## config.mk

```make
export PLATFORM = ihp-sg13g2
export DESIGN_NAME = endpoint_tx_loader
export DESIGN_NICKNAME = d
export VERILOG_FILES = /design/src/rtl/endpoint_tx_loader.sv
export SDC_FILE = /design/constraint.sdc
export NUM_CORES = 1
export LEC_CHECK = 0
export BUFFER_PORTS_ARGS = -buffer_cell sg13g2_buf_2
export CAP_MARGIN = 20
export CORE_MARGIN = 24
export CORE_UTILIZATION = 50
export CTS_BUF_LIST = sg13g2_buf_8
export DETAILED_ROUTE_END_ITERATION = 10
export PLACE_DENSITY = 0.83
export SETUP_SLACK_MARGIN = 0.15
export SYNTH_ARGS = -nofsm -noshare
export SYNTH_HDL_FRONTEND = slang
export SYNTH_SLANG_ARGS = --single-unit
```

## constraint.sdc

```tcl
create_clock -name clk -period 4.76 [get_ports clk]
set_input_delay 0.238 -clock clk [delete_from_list [all_inputs] [get_ports clk]]
set_output_delay 0.238 -clock clk [all_outputs]
set_load 0.02 [all_outputs]
```

## src/rtl/endpoint_tx_loader.sv

```systemverilog
// Bus master that streams payload words into the endpoint TX cache, then programs and triggers the send.
// Optional word readback/verify after each cache write: define ENDPOINT_TX_LOADER_READBACK_EN.
module endpoint_tx_loader #(
    parameter int          NUM_MSGS        = 4,
    parameter int          CACHE_NUM_WORDS = 128,
    parameter logic [31:0] TX_CACHE_BASE   = 32'h2000,
    parameter logic [31:0] TX_SEND_ADDR    = 32'h1004,
    localparam int         IDW             = $clog2(NUM_MSGS),
    localparam int         OW              = $clog2(CACHE_NUM_WORDS),
    localparam int         LW              = OW + 1
) (
    input  logic           clk,
    input  logic           n_rst,
    input  logic           cmd_valid,
    output logic           cmd_ready,
    input  logic [IDW-1:0] cmd_msg_id,
    input  logic [OW-1:0]  cmd_word_offset,
    input  logic [LW-1:0]  cmd_len,
    input  logic           data_valid,
    output logic           data_ready,
    input  logic [31:0]    data_word,
    output logic           busy,
    output logic           done,
    output logic           err,
    output logic [31:0]    bus_addr,
    output logic           bus_wen,
    output logic           bus_ren,
    output logic [31:0]    bus_wdata,
    output logic [3:0]     bus_strobe,
    input  logic [31:0]    bus_rdata,
    input  logic           bus_error,
    input  logic           bus_request_stall
);

    localparam logic [2:0] S_IDLE  = 3'd0;
    localparam logic [2:0] S_SETUP = 3'd1;
    localparam logic [2:0] S_LOAD  = 3'd2;
    localparam logic [2:0] S_PTR   = 3'd3;
    localparam logic [2:0] S_SEND  = 3'd4;

    localparam logic [LW-1:0] ONE   = LW'(1);
    localparam logic [LW:0]   DEPTH = (LW+1)'(CACHE_NUM_WORDS);

    logic [2:0]     state;
    logic [IDW-1:0] msg_id_q;
    logic [OW-1:0]  off_q;
    logic [LW-1:0]  len_q;
    logic [LW-1:0]  idx_q;
    logic [31:0]    wr_addr_q;
    logic [31:0]    beat_data;
    logic           beat_valid;
    logic           done_q;
    logic           err_q;
    logic           rd_phase;

    logic [LW:0]    end_w;
    logic           reject;
    logic           xfer;
    logic           beat_fin;
    logic           abort;
    logic           last_beat;

    // One extra bit so offset+len can never wrap past the window check
    assign end_w     = (LW+1)'(cmd_word_offset) + (LW+1)'(cmd_len);
    assign reject    = (cmd_len == '0) || (end_w > DEPTH);
    assign xfer      = (bus_wen | bus_ren) & ~bus_request_stall;
    assign last_beat = (idx_q + ONE) == len_q;

    assign cmd_ready  = (state == S_IDLE);
    assign busy       = (state != S_IDLE);
    assign data_ready = (state == S_LOAD) && !beat_valid;
    assign done       = done_q;
    assign err        = err_q;
    assign bus_strobe = {4{bus_wen}};

`ifdef ENDPOINT_TX_LOADER_READBACK_EN
    assign bus_ren = (state == S_LOAD) && beat_valid && rd_phase;
`else
    logic unused_rdata;
    assign unused_rdata = ^bus_rdata;
    assign rd_phase     = 1'b0;
    assign bus_ren      = 1'b0;
`endif

    always_comb begin
        beat_fin = 1'b0;
        abort    = 1'b0;
        if (xfer) begin
            if (bus_error) begin
                abort = 1'b1;
            end else if (state == S_LOAD) begin
`ifdef ENDPOINT_TX_LOADER_READBACK_EN
                if (rd_phase) begin
                    if (bus_rdata != beat_data) abort = 1'b1;
                    else beat_fin = 1'b1;
                end
`else
                beat_fin = 1'b1;
`endif
            end
        end
    end

    always_comb begin
        bus_wen   = 1'b0;
        bus_addr  = '0;
        bus_wdata = '0;
        case (state)
            S_LOAD: begin
                if (beat_valid) begin
                    bus_addr  = wr_addr_q;
                    bus_wdata = beat_data;
                    bus_wen   = !rd_phase;
                end
            end
            S_PTR: begin
                bus_wen   = 1'b1;
                bus_addr  = 32'(msg_id_q) << 2;
                bus_wdata = 32'(off_q) << 2;
            end
            S_SEND: begin
                bus_wen   = 1'b1;
                bus_addr  = TX_SEND_ADDR;
                bus_wdata = 32'(msg_id_q);
            end
            default: ;
        endcase
    end

    always_ff @(posedge clk or negedge n_rst) begin
        if (!n_rst) begin
            state      <= S_IDLE;
            msg_id_q   <= '0;
            off_q      <= '0;
            len_q      <= '0;
            idx_q      <= '0;
            wr_addr_q  <= '0;
            beat_data  <= '0;
            beat_valid <= 1'b0;
            done_q     <= 1'b0;
            err_q      <= 1'b0;
`ifdef ENDPOINT_TX_LOADER_READBACK_EN
            rd_phase   <= 1'b0;
`endif
        end else begin
            done_q <= 1'b0;
            err_q  <= 1'b0;
            case (state)
                S_IDLE: begin
                    if (cmd_valid) begin
                        msg_id_q <= cmd_msg_id;
                        off_q    <= cmd_word_offset;
                        len_q    <= cmd_len;
                        idx_q    <= '0;
                        if (reject) err_q <= 1'b1;
                        else state <= S_SETUP;
                    end
                end
                // Precompute the first cache byte address so LOAD only increments
                S_SETUP: begin
                    wr_addr_q <= TX_CACHE_BASE + (32'(off_q) << 2);
                    state     <= S_LOAD;
                end
                S_LOAD: begin
                    if (data_ready && data_valid) begin
                        beat_valid <= 1'b1;
                        beat_data  <= data_word;
                    end
`ifdef ENDPOINT_TX_LOADER_READBACK_EN
                    if (xfer && !rd_phase && !bus_error) rd_phase <= 1'b1;
`endif
                    if (beat_fin) begin
                        beat_valid <= 1'b0;
`ifdef ENDPOINT_TX_LOADER_READBACK_EN
                        rd_phase   <= 1'b0;
`endif
                        idx_q      <= idx_q + ONE;
                        wr_addr_q  <= wr_addr_q + 32'd4;
                        if (last_beat) state <= S_PTR;
                    end
                end
                S_PTR: begin
                    if (xfer && !bus_error) state <= S_SEND;
                end
                S_SEND: begin
                    if (xfer && !bus_error) begin
                        done_q <= 1'b1;
                        state  <= S_IDLE;
                    end
                end
                default: state <= S_IDLE;
            endcase
            if (abort) begin
                err_q      <= 1'b1;
                state      <= S_IDLE;
                beat_valid <= 1'b0;
`ifdef ENDPOINT_TX_LOADER_READBACK_EN
                rd_phase   <= 1'b0;
`endif
            end
        end
    end

endmodule

```

==> reports/metrics.cfg, run 1 <==
[pwr]
power.share.sequential_pct = 54.7
internal_power_mw = 2.06
share_comb_of_total_power_pct = 29.2
peakVddDrop_mv = 4.03
netSwitchingPower_uw = 739
share_clk_of_total_power_pct = 16.1
switching_part_of_the_total_power_pct = 26.4
power-per-cell-area_nw_per_um2 = 261
cellLeakagePower_nw = 523

[finish]
n_fill_cell = 954
final_common_cell = sg13g2_buf_2
final_layout_size_suffix_gt1_share_pct = 21.9
synthToLayoutAreaGrowth_pct = 15.4
layout_common_cells = sg13g2_buf_2, sg13g2_dfrbpq_1, sg13g2_and2_1
nets = 772
insertedDiodeCount = 0
design_area_sq_um = 10700

[worst_setup_path]
critical_path_buffers_and_inverters = 5
setup.worst_path.end_class = output port
timing.critical_path.required_ns = 4.52
reg2reg_setup_slack_ns = 2.86
crit_slowest_cell = sg13g2_nor3_1
worst_case_reg_to_reg_path_depth = 8
cp_cell_sequence = inv_1 > nor3_1 > buf_1 > buf_1 > buf_1 > and2_1 > buf_2
crit_cells = 7
reg2reg_from = wr_addr_q[2]
regToRegEndpoint = wr_addr_q[31]
worst-path-max-fanout = 8
critPathArrivalTime_ns = 1.78
start_kind = flop
critical_path.top_delay_family = buffers and inverters
critPathMostFrequentCell = sg13g2_buf_1
worst-setup-path-type = flop to output port
crit_start = state[1]
critPathCapture = bus_wdata[16]
cpPeakStageDelay_ns = 0.40

[min_path]
hold_path.class = input pin to flop
start_point_of_the_worst_hold_path = data_word[4]

[global_routing]
grt_util_all_layers_pct = 7.73
antenna_violations_before_repair = 0
global_route_wire_length_before_repair_microns = 29500
number_of_global_route_vias_before_repair = 4326
globalRouteOverflowTotal = 0
grt_max_degree = 17

[synthesis]
share_of_the_yosys_chip_area_belonging_to_registers_pct = 49.0
mappedNetlistArea_sq_um = 9300
netlist_instances = 546
post_synth.cell_area_avg_sq_um = 17.0
synth.yosys.warnings = 1
synth.top_cell.area_share_pct = 49.0
dominantRegCellSynth = sg13g2_dfrbpq_1
most_area_consuming_cells_after_synthesis = sg13g2_dfrbpq_1, sg13g2_mux2_1, sg13g2_and2_1
synth-seq-cells = 93
ys_types = 36
synth_top_cell_by_area = sg13g2_dfrbpq_1

[clock_network]
postCtsResizedCells = 0
clk-insertion-delay-late_ns = 0.23
ctsLongestPathBuffers = 2
tritoncts_clock_tree = done
cts.sink_count = 93
cts_root_buffer = sg13g2_buf_8
clock_tree.htree_level_count = 4
clk_pin_slew_ns = 0.03
postCtsSetupBuffers = 0
ctsHoldBuffers = 0
numCtsBuffers = 17

[floorplanning]
core_rows = 35
die_height_microns = 184
floorplan.tapcells = 0
die_area_sq_um = 34000
num_io_pins = 162
floorplan.die.width_microns = 184
coreArea_sq_um = 18000
initial_utilization_pct = 51.6

[sta]
final-max-slew-violation-count = 0
totalNegativeSetupSlack_ns = 0
drv_fanout = 1
max_freq_ghz = 0.496
rsz0062_at_grt = false
worstMarginPinSlew_ns = 0.451
clock_skew_ns = 0.00346
slew_headroom_pct = 82.0
timing.final.crit_share_pct = 42.3
setup_violations = 0
hold_slack_ns = 0.200
final_period_minus_worst_setup_slack_ns = 2.02
timing.final.hold_violations = 0

[route]
detailedRoute.firstPassIterationCount = 4
detail_route.wirelength.metal2_microns = 10100
wirelength_per_cell_microns = 28.2
metal4RoutedLength_microns = 337
ant_nets = 0
drt_first_iter_violations = 219
route.vias.total = 4197
drcViolationCount = 0
wl_microns = 19300
dr_wl_metal3_microns = 8850
via_per_inst = 6.12

[place]
final_weighted_congestion_in_routability_driven_placement = 0.540
port-buffer-count = 126
postPlaceCellArea_sq_um = 10300
place_hpwl_microns = 15600

[outcome]
violations = max-fanout violations
outcome = finished with violations

[job]
timing.max_cap.violations = 0

[synth_stat cells, types with 2 or more instances]
cell             count
sg13g2_nand2b_1      9
sg13g2_buf_1        38
sg13g2_nand3_1      20
sg13g2_nor2b_1       6
sg13g2_a22oi_1      17
sg13g2_buf_2         6
sg13g2_nand2_1      30
sg13g2_inv_1        23
sg13g2_nor2_1       40
sg13g2_and4_2        2
sg13g2_nor3_1       16
sg13g2_nor4_1        6
sg13g2_nor4_2        2
sg13g2_xor2_1       20
sg13g2_a21o_1       11
sg13g2_mux2_1       55
sg13g2_o21ai_1      28
sg13g2_nand3b_1      2
sg13g2_and2_1       60
sg13g2_and3_1        2
sg13g2_xnor2_1      10
sg13g2_buf_4         3
sg13g2_or2_1         8
sg13g2_a21oi_1      20
sg13g2_dfrbpq_1     93
sg13g2_a221oi_1      3
sg13g2_nand4_1       7
[registers in the layout, summed over array words and instances (netlist names)]
signal,count
len_q,8
wr_addr_q,30
idx_q,8
msg_id_q,2
err,1
off_q,7
beat_data,32
beat_valid,1
state,3
done,1
[through the flow]
stage,std cells,total power [mW],setup slack [ns],utilization [%]
after global placement,666,2.32,2.95,57.2
after CTS,686,2.82,2.73,59.5
after detailed placement,666,2.36,2.86,57.2
after global routing,686,2.94,2.58,59.5
final,686,2.80,2.74,59.5
after floorplan,548,2.11,3.14,-
[per-layer routing]
layer   vias up  global-route usage [%]  share of wire [%]
Metal4        2                       0                1.7
Metal3       90                    12.6                 46
Metal2     1924                    19.0                 52
Metal1     2181                       -                  -
Metal5        -                       0              0.031
[worst min path at each step]
stage	to	cells after the start	slack (ns)
2_1_floorplan	wr_addr_q[5]	2	0.27
3_3_place_gp	wr_addr_q[8]	2	0.28
3_5_place_dp	wr_addr_q[6]	2	0.29
4_1_cts	beat_data[20]	2	0.18
5_1_grt	beat_data[13]	2	0.17
6_report	beat_data[4]	2	0.20
[kinds of logic (layout without fill, tap and decap cells)]
logic type / Yosys count / count (layout) / share of synthesized area (%)
buffers and inverters: 72 / 210 / 6.11
flip-flops: 93 / 93 / 49.0
AO/OA/AOI/OAI: 79 / 79 / 8.64
multiplexers: 55 / 55 / 10.7
AND/OR/NAND/NOR: 216 / 216 / 20.8
XOR/XNOR: 30 / 30 / 4.68
other: 1 / 3 / 0.0781
[worst reg2reg max path, stage by stage, from the launching register on]
cell	delay, ns
sg13g2_dfrbpq_1	0.26
sg13g2_and4_2	0.23
sg13g2_and2_2	0.14
sg13g2_nand3_1	0.31
sg13g2_nor4_2	0.27
sg13g2_and4_2	0.26
sg13g2_nand3_1	0.11
sg13g2_xor2_1	0.14
sg13g2_nor2_2	0.06
[power groups by stage]
stage / combinational (mW) / clock [mW] / sequential [mW]
after detailed placement: 0.818 / 0 / 1.54
after CTS: 0.822 / 0.459 / 1.53
after floorplan: 0.612 / 0 / 1.50
final: 0.816 / 0.451 / 1.53
after global routing: 0.898 / 0.487 / 1.55
after global placement: 0.788 / 0 / 1.53
[cell type report]
type                       count  area [sq um]  area share (%)
sequential                    93          4560            42.5
clock inverter                 3          16.3           0.152
multi-input combinational    380          4170            38.8
tie                            3          21.8           0.203
clock buffer                  17           401            3.74
timing repair buffer         167          1440            13.4
inverter                      23           125            1.17
Power figures use the tool's default switching activity.
==> run 2: changes to the inputs <==
- CORE_UTILIZATION: 50 -> 49
- PLACE_DENSITY: 0.83 -> 0.84
- clock period: 4.76 -> 1.65 ns (I/O delays scaled with it)
==> reports/metrics.cfg, run 2 (synthesis results as in run 1) <==
[outcome]
outcome = finished with violations  ; unchanged
violations = max-fanout violations  ; unchanged

[clock_network]
ctsHoldBuffers = 0  ; unchanged
tritoncts_clock_tree = done  ; unchanged
cts_root_buffer = sg13g2_buf_8  ; unchanged
clk_pin_slew_ns = 0.03  ; about the same
clock_tree.htree_level_count = 4  ; unchanged
clk-insertion-delay-late_ns = 0.23  ; about the same
numCtsBuffers = 17  ; unchanged
cts.sink_count = 93  ; unchanged
ctsLongestPathBuffers = 2  ; unchanged

[global_routing]
antenna_violations_before_repair = 0  ; unchanged
globalRouteOverflowTotal = 0  ; unchanged
global_route_wire_length_before_repair_microns = 29500  ; about the same
grt_max_degree = 17  ; unchanged
number_of_global_route_vias_before_repair = 4246  ; was 4326
grt_util_all_layers_pct = 7.58  ; was 7.73%

[min_path]
hold_path.class = input pin to flop  ; unchanged

[sta]
totalNegativeSetupSlack_ns = 0  ; unchanged
setup_violations = 0  ; unchanged
worstMarginPinSlew_ns = 0.347  ; was 0.451 ns
max_freq_ghz = 0.682
rsz0062_at_grt = true  ; was false
final-max-slew-violation-count = 0  ; unchanged
drv_fanout = 1  ; unchanged
final_period_minus_worst_setup_slack_ns = 1.47
timing.final.hold_violations = 0  ; unchanged
slew_headroom_pct = 86.2  ; was 82.0%
hold_slack_ns = 0.0467  ; was 0.200 ns
timing.final.crit_share_pct = 88.9
clock_skew_ns = 0.00355  ; was 0.00346 ns

[route]
ant_nets = 0  ; unchanged
detailedRoute.firstPassIterationCount = 4  ; unchanged
wl_microns = 19900  ; was 19300 microns
route.vias.total = 4273  ; was 4197
drt_first_iter_violations = 309  ; was 219
wirelength_per_cell_microns = 27.4  ; was 28.2 microns
via_per_inst = 5.89  ; was 6.12
drcViolationCount = 0  ; unchanged

[place]
port-buffer-count = 126  ; unchanged
numPlacedInstances = 677  ; was 666
place_hpwl_microns = 15700  ; was 15600 microns
postPlaceCellArea_sq_um = 10400  ; was 10300 sq um
final_weighted_congestion_in_routability_driven_placement = 0.543  ; was 0.540

[finish]
insertedDiodeCount = 0  ; unchanged
nets = 800  ; was 772
design_area_sq_um = 11200  ; was 10700 sq um
synthToLayoutAreaGrowth_pct = 20.4  ; was 15.4%
final_common_cell = sg13g2_buf_2  ; unchanged
layout_common_cells = sg13g2_buf_2, sg13g2_dfrbpq_1, sg13g2_and2_1  ; unchanged
flip_flop_count_of_the_largest_register_after_layout = 32  ; unchanged
n_fill_cell = 919  ; was 954
biggest_register = beat_data  ; unchanged
largest_registers = beat_data: 32 flops, wr_addr_q: 30 flops  ; unchanged
final_layout_size_suffix_gt1_share_pct = 26.6  ; was 21.9%
stdcell_count = 726  ; was 686

[pwr]
switching_part_of_the_total_power_pct = 26.6  ; was 26.4%
power.share.sequential_pct = 53.1  ; was 54.7%
design_power_total_mw = 8.33  ; was 2.80 mW
cellLeakagePower_nw = 510  ; was 523 nW
peakVddDrop_mv = 7.39  ; was 4.03 mV
share_clk_of_total_power_pct = 16.0  ; was 16.1%
netSwitchingPower_mw = 2.22  ; was 739 uW
power-per-cell-area_nw_per_um2 = 744  ; was 261 nW/um^2
internal_power_mw = 6.12  ; was 2.06 mW
share_comb_of_total_power_pct = 30.9  ; was 29.2%

[floorplanning]
core_rows = 35  ; unchanged
initial_utilization_pct = 51.2  ; was 51.6%
die_area_sq_um = 34500  ; was 34000 sq um
num_io_pins = 162  ; unchanged
floorplan.tapcells = 0  ; unchanged
die_height_microns = 186  ; was 184 microns
coreArea_sq_um = 18200  ; was 18000 sq um
floorplan.die.width_microns = 186  ; was 184 microns

[worst_setup_path]
timing.critical_path.required_ns = 1.75  ; was 4.52 ns
setup.worst_path.end_class = flop  ; was output port
worst_case_reg_to_reg_path_depth = 9  ; was 8
worst-path-max-fanout = 5  ; was 8
reg2reg_setup_slack_ns = 0.18  ; was 2.86 ns
critPathCapture = wr_addr_q[28]  ; was bus_wdata[16]
crit_start = wr_addr_q[5]  ; was state[1]
worst-setup-path-type = flop to flop  ; was flop to output port
critPathArrivalTime_ns = 1.57  ; was 1.78 ns
regToRegEndpoint = wr_addr_q[28]  ; was wr_addr_q[31]
start_kind = flop  ; unchanged
reg2reg_from = wr_addr_q[5]  ; was wr_addr_q[2]

[job]
timing.max_cap.violations = 0  ; unchanged

run 2: cell count changes in the layout (fill, tap and decap cells not counted), moves of 4 or more:
cell	delta
sg13g2_buf_1	+7
sg13g2_buf_2	+13
sg13g2_buf_4	+5
sg13g2_dfrbpq_1	-9
sg13g2_dfrbpq_2	+9
sg13g2_inv_1	+11
sg13g2_nor3_1	-4
sg13g2_nor3_2	+4
run 2: through the flow:
| stage | setup WS (ns) | utilization, % |
|---|---|---|
| finish | 0.183 | 61.6 |
| global route | 0.0976 | 61.6 |
| CTS | 0.148 | 60.5 |
| detailed placement | 0.124 | 57.4 |
| global placement | 0.160 | 57.4 |
| floorplan | 0.0856 | - |
run 2: final cells by class:
class | count | area [sq um] | area share [%]
clock buffer | 17 | 401 | 3.58
clock inverter | 15 | 81.6 | 0.729
inverter | 23 | 127 | 1.13
multi-input combinational | 380 | 4240 | 37.9
sequential | 93 | 4570 | 40.8
tie | 3 | 21.8 | 0.194
timing repair buffer | 195 | 1750 | 15.7
run 2: layer usage:
metal	global-route usage [%]	routed length (microns)	share of wire, %	vias up
Metal1	-	-	-	2262
Metal5	0	30	0.15	-
Metal4	0.0524	576	2.9	2
Metal2	19.3	10700	54	1905
Metal3	11.8	8590	43	104
run 2: how the worst min path moves through the flow:
| stage | cells past startpoint | to | from | slack, ns |
|---|---|---|---|---|
| 2_1_floorplan | 0 | beat_data[0] | n_rst | 0.18 |
| 3_3_place_gp | 2 | beat_data[4] | data_word[4] | 0.27 |
| 3_5_place_dp | 2 | beat_data[3] | data_word[3] | 0.28 |
| 4_1_cts | 2 | beat_data[3] | data_word[3] | 0.03 |
| 5_1_grt | 2 | beat_data[11] | data_word[11] | 0.03 |
| 6_report | 2 | beat_data[3] | data_word[3] | 0.05 |
run 2: worst max-delay path, cell delays in order, from the launching register on:
cell and delay [ns]:
sg13g2_dfrbpq_2 0.20, sg13g2_and4_2 0.20, sg13g2_and2_2 0.12, sg13g2_nand3_1 0.09, sg13g2_buf_4 0.11, sg13g2_nor4_2 0.15
sg13g2_buf_1 0.13, sg13g2_nand4_1 0.17, sg13g2_xor2_1 0.13, sg13g2_nor2_1 0.05
run 2: repair_timing:
action,in CTS,in global routing
setup endpoints to repair,61,88
gates resized for setup,14,27
setup buffers,5,12
pin swaps,2,10
run 2: power groups by stage:
stage	logic, mW	clock network [mW]	registers (mW)
4_1_cts	2.46	1.36	4.42
3_5_place_dp	2.38	0	4.46
6_report	2.57	1.33	4.43
2_1_floorplan	1.77	0	4.32
5_1_grt	2.80	1.45	4.50
3_3_place_gp	2.31	0	4.43
==> run 3: changes to the inputs <==
- PLACE_DENSITY: 0.84 -> unset
- PLACE_DENSITY_LB_ADDON: unset -> 0.08
- SLEW_MARGIN: unset -> 40
==> reports/metrics.cfg, run 3 (synthesis results as in run 1) <==
[outcome]
outcome = finished with violations  ; unchanged
violations = max-fanout violations  ; unchanged

[clock_network]
clk_pin_slew_ns = 0.03  ; about the same
numCtsBuffers = 17  ; unchanged
ctsHoldBuffers = 0  ; unchanged
ctsLongestPathBuffers = 2  ; unchanged
cts.sink_count = 93  ; unchanged
clk-insertion-delay-late_ns = 0.23  ; about the same
clock_tree.htree_level_count = 4  ; unchanged
tritoncts_clock_tree = done  ; unchanged
cts_root_buffer = sg13g2_buf_8  ; unchanged

[min_path]
hold_path.class = input pin to flop  ; unchanged
whs_path_depth = 2  ; unchanged

[sta]
postLayoutSetupSlackWorst_ns = 0.202  ; was 0.183 ns
final-max-slew-violation-count = 0  ; unchanged
drv_fanout = 1  ; unchanged
max_freq_ghz = 0.691  ; was 0.682 GHz
setup_violations = 0  ; unchanged
clock_skew_ns = 0.00552  ; was 0.00355 ns
totalNegativeSetupSlack_ns = 0  ; unchanged
worstMarginPinSlew_ns = 0.331  ; was 0.347 ns
slew_headroom_pct = 86.8  ; was 86.2%
timing.final.hold_violations = 0  ; unchanged
rsz0062_at_grt = true  ; unchanged
timing.final.crit_share_pct = 87.8  ; was 88.9%
final_period_minus_worst_setup_slack_ns = 1.45  ; was 1.47 ns

[worst_setup_path]
timing.critical_path.required_ns = 1.76  ; was 1.75 ns
crit_slowest_cell = sg13g2_and4_2  ; was sg13g2_dfrbpq_2
cpPeakStageDelay_ns = 0.23  ; was 0.20 ns
setup.worst_path.end_class = flop  ; unchanged
worst-setup-path-type = flop to flop  ; unchanged
cp_cell_sequence = and4_2 > and2_2 > nand3_1 > buf_4 > nor4_2 > and4_2 > nand3_1 > xor2_1 > nor2_2  ; was and4_2 > and2_2 > nand3_1 > buf_4 > nor4_2 > buf_1 > nand4_1 > xor2_1 > nor2_1
worst-path-max-fanout = 5  ; unchanged
crit_cells = 9  ; unchanged
worst_case_reg_to_reg_path_depth = 9  ; unchanged
critical_path.top_delay_family = simple AND/OR/NAND/NOR gates  ; unchanged
critical_path_buffers_and_inverters = 1  ; was 2
critPathArrivalTime_ns = 1.56  ; was 1.57 ns
start_kind = flop  ; unchanged

[job]
timing.max_cap.violations = 0  ; unchanged

[global_routing]
global_route_wire_length_before_repair_microns = 30300  ; was 29500 microns
grt_util_all_layers_pct = 7.80  ; was 7.58%
globalRouteOverflowTotal = 0  ; unchanged
grt_max_degree = 17  ; unchanged
antenna_violations_before_repair = 0  ; unchanged
number_of_global_route_vias_before_repair = 4447  ; was 4246

[pwr]
switching_part_of_the_total_power_pct = 26.7  ; was 26.6%
cellLeakagePower_nw = 496  ; was 510 nW
share_clk_of_total_power_pct = 16.5  ; was 16.0%
peakVddDrop_mv = 9.44  ; was 7.39 mV
power-per-cell-area_nw_per_um2 = 737  ; was 744 nW/um^2
power.share.sequential_pct = 53.0  ; was 53.1%
netSwitchingPower_mw = 2.23  ; was 2.22 mW
internal_power_mw = 6.10  ; was 6.12 mW
share_comb_of_total_power_pct = 30.4  ; was 30.9%

[floorplanning]
floorplan.die.width_microns = 186  ; unchanged
floorplan.tapcells = 0  ; unchanged
num_io_pins = 162  ; unchanged
die_height_microns = 186  ; unchanged
core_rows = 35  ; unchanged
coreArea_sq_um = 18200  ; unchanged
initial_utilization_pct = 51.2  ; unchanged
die_area_sq_um = 34500  ; unchanged

[route]
route.vias.total = 4296  ; was 4273
via_per_inst = 5.76  ; was 5.89
detail_route.wirelength.metal2_microns = 10400  ; was 10700 microns
ant_nets = 0  ; unchanged
dr_wl_metal3_microns = 9130  ; was 8590 microns
wirelength_per_cell_microns = 26.8  ; was 27.4 microns
topRoutingLayerUsed = Metal4  ; was Metal5
detailedRoute.firstPassIterationCount = 4  ; unchanged
wl_microns = 20000  ; was 19900 microns
drcViolationCount = 0  ; unchanged
drt_first_iter_violations = 174  ; was 309
metal4RoutedLength_microns = 404  ; was 576 microns

[finish]
design_area_sq_um = 11300  ; was 11200 sq um
insertedDiodeCount = 0  ; unchanged
largest_registers = beat_data: 32 flops, wr_addr_q: 30 flops  ; unchanged
n_fill_cell = 948  ; was 919
stdcell_count = 746  ; was 726
synthToLayoutAreaGrowth_pct = 21.6  ; was 20.4%
final_layout_size_suffix_gt1_share_pct = 26.1  ; was 26.6%
flip_flop_count_of_the_largest_register_after_layout = 32  ; unchanged
biggest_register = beat_data  ; unchanged
nets = 820  ; was 800
final_common_cell = sg13g2_buf_2  ; unchanged
finish.utilization_pct = 62.3  ; was 61.6%
layout_common_cells = sg13g2_buf_2, sg13g2_dfrbpq_1, sg13g2_buf_1  ; was sg13g2_buf_2, sg13g2_dfrbpq_1, sg13g2_and2_1

[place]
port-buffer-count = 126  ; unchanged
final_weighted_congestion_in_routability_driven_placement = 0.521  ; was 0.543
postPlaceCellArea_sq_um = 10500  ; was 10400 sq um
numPlacedInstances = 684  ; was 677
detailedPlace.worstSlack_ns = 0.0836  ; was 0.124 ns
place_hpwl_microns = 15600  ; was 15700 microns

-- run 3: cell count changes in the layout (fill, tap and decap cells not counted), sizes merged --
cell	change
buf	+20
-- run 3: path summary, 6_finish.rpt --
kind	startpoint	to	slack, ns
min in group asynchronous	n_rst	len_q[2]	0.26
max in group asynchronous	n_rst	wr_addr_q[10]	1.02
worst max register to register	wr_addr_q[5]	wr_addr_q[31]	0.20
worst min register to register	wr_addr_q[6]	wr_addr_q[6]	0.30
worst max-delay path	wr_addr_q[5]	wr_addr_q[31]	0.20
worst min-delay path	data_word[24]	beat_data[24]	0.04
-- run 3: routing by layer --
metal | vias to the layer above | track usage, %
Metal3 | 75 | 12.6
Metal5 | - | 0
Metal2 | 1925 | 19.3
Metal4 | 0 | 0.0524
Metal1 | 2296 | -
-- run 3: area by class of cell --
type | count | area (sq um) | area share, %
clock inverters | 15 | 81.6 | 0.722
flip-flops and latches | 93 | 4580 | 40.5
tie cells | 3 | 21.8 | 0.193
inverters | 23 | 125 | 1.11
repair buffers | 215 | 1860 | 16.5
clock buffers | 17 | 401 | 3.55
multi-input cells | 380 | 4230 | 37.5
-- run 3: through the flow --
stage / hold slack, ns / total power, mW
after floorplan: 0.180 / 6.08
after global placement: 0.275 / 6.81
after detailed placement: 0.276 / 6.86
after CTS: 0.0257 / 8.29
after global routing: 0.0174 / 8.77
final: 0.0425 / 8.33
-- run 3: power groups by stage --
stage          Sequential, mW  Clock [mW]  Combinational [mW]
2_1_floorplan            4.32           0                1.77
3_3_place_gp             4.44           0                2.37
3_5_place_dp             4.46           0                2.40
4_1_cts                  4.43        1.40                2.46
5_1_grt                  4.49        1.50                2.78
6_report                 4.42        1.38                2.54
-- run 3: what timing repair did --
action                                  CTS  global route
setup buffers                            10            20
pin swaps                                 7            16
gates resized for setup                  13            29
endpoints found under the setup margin   63            84
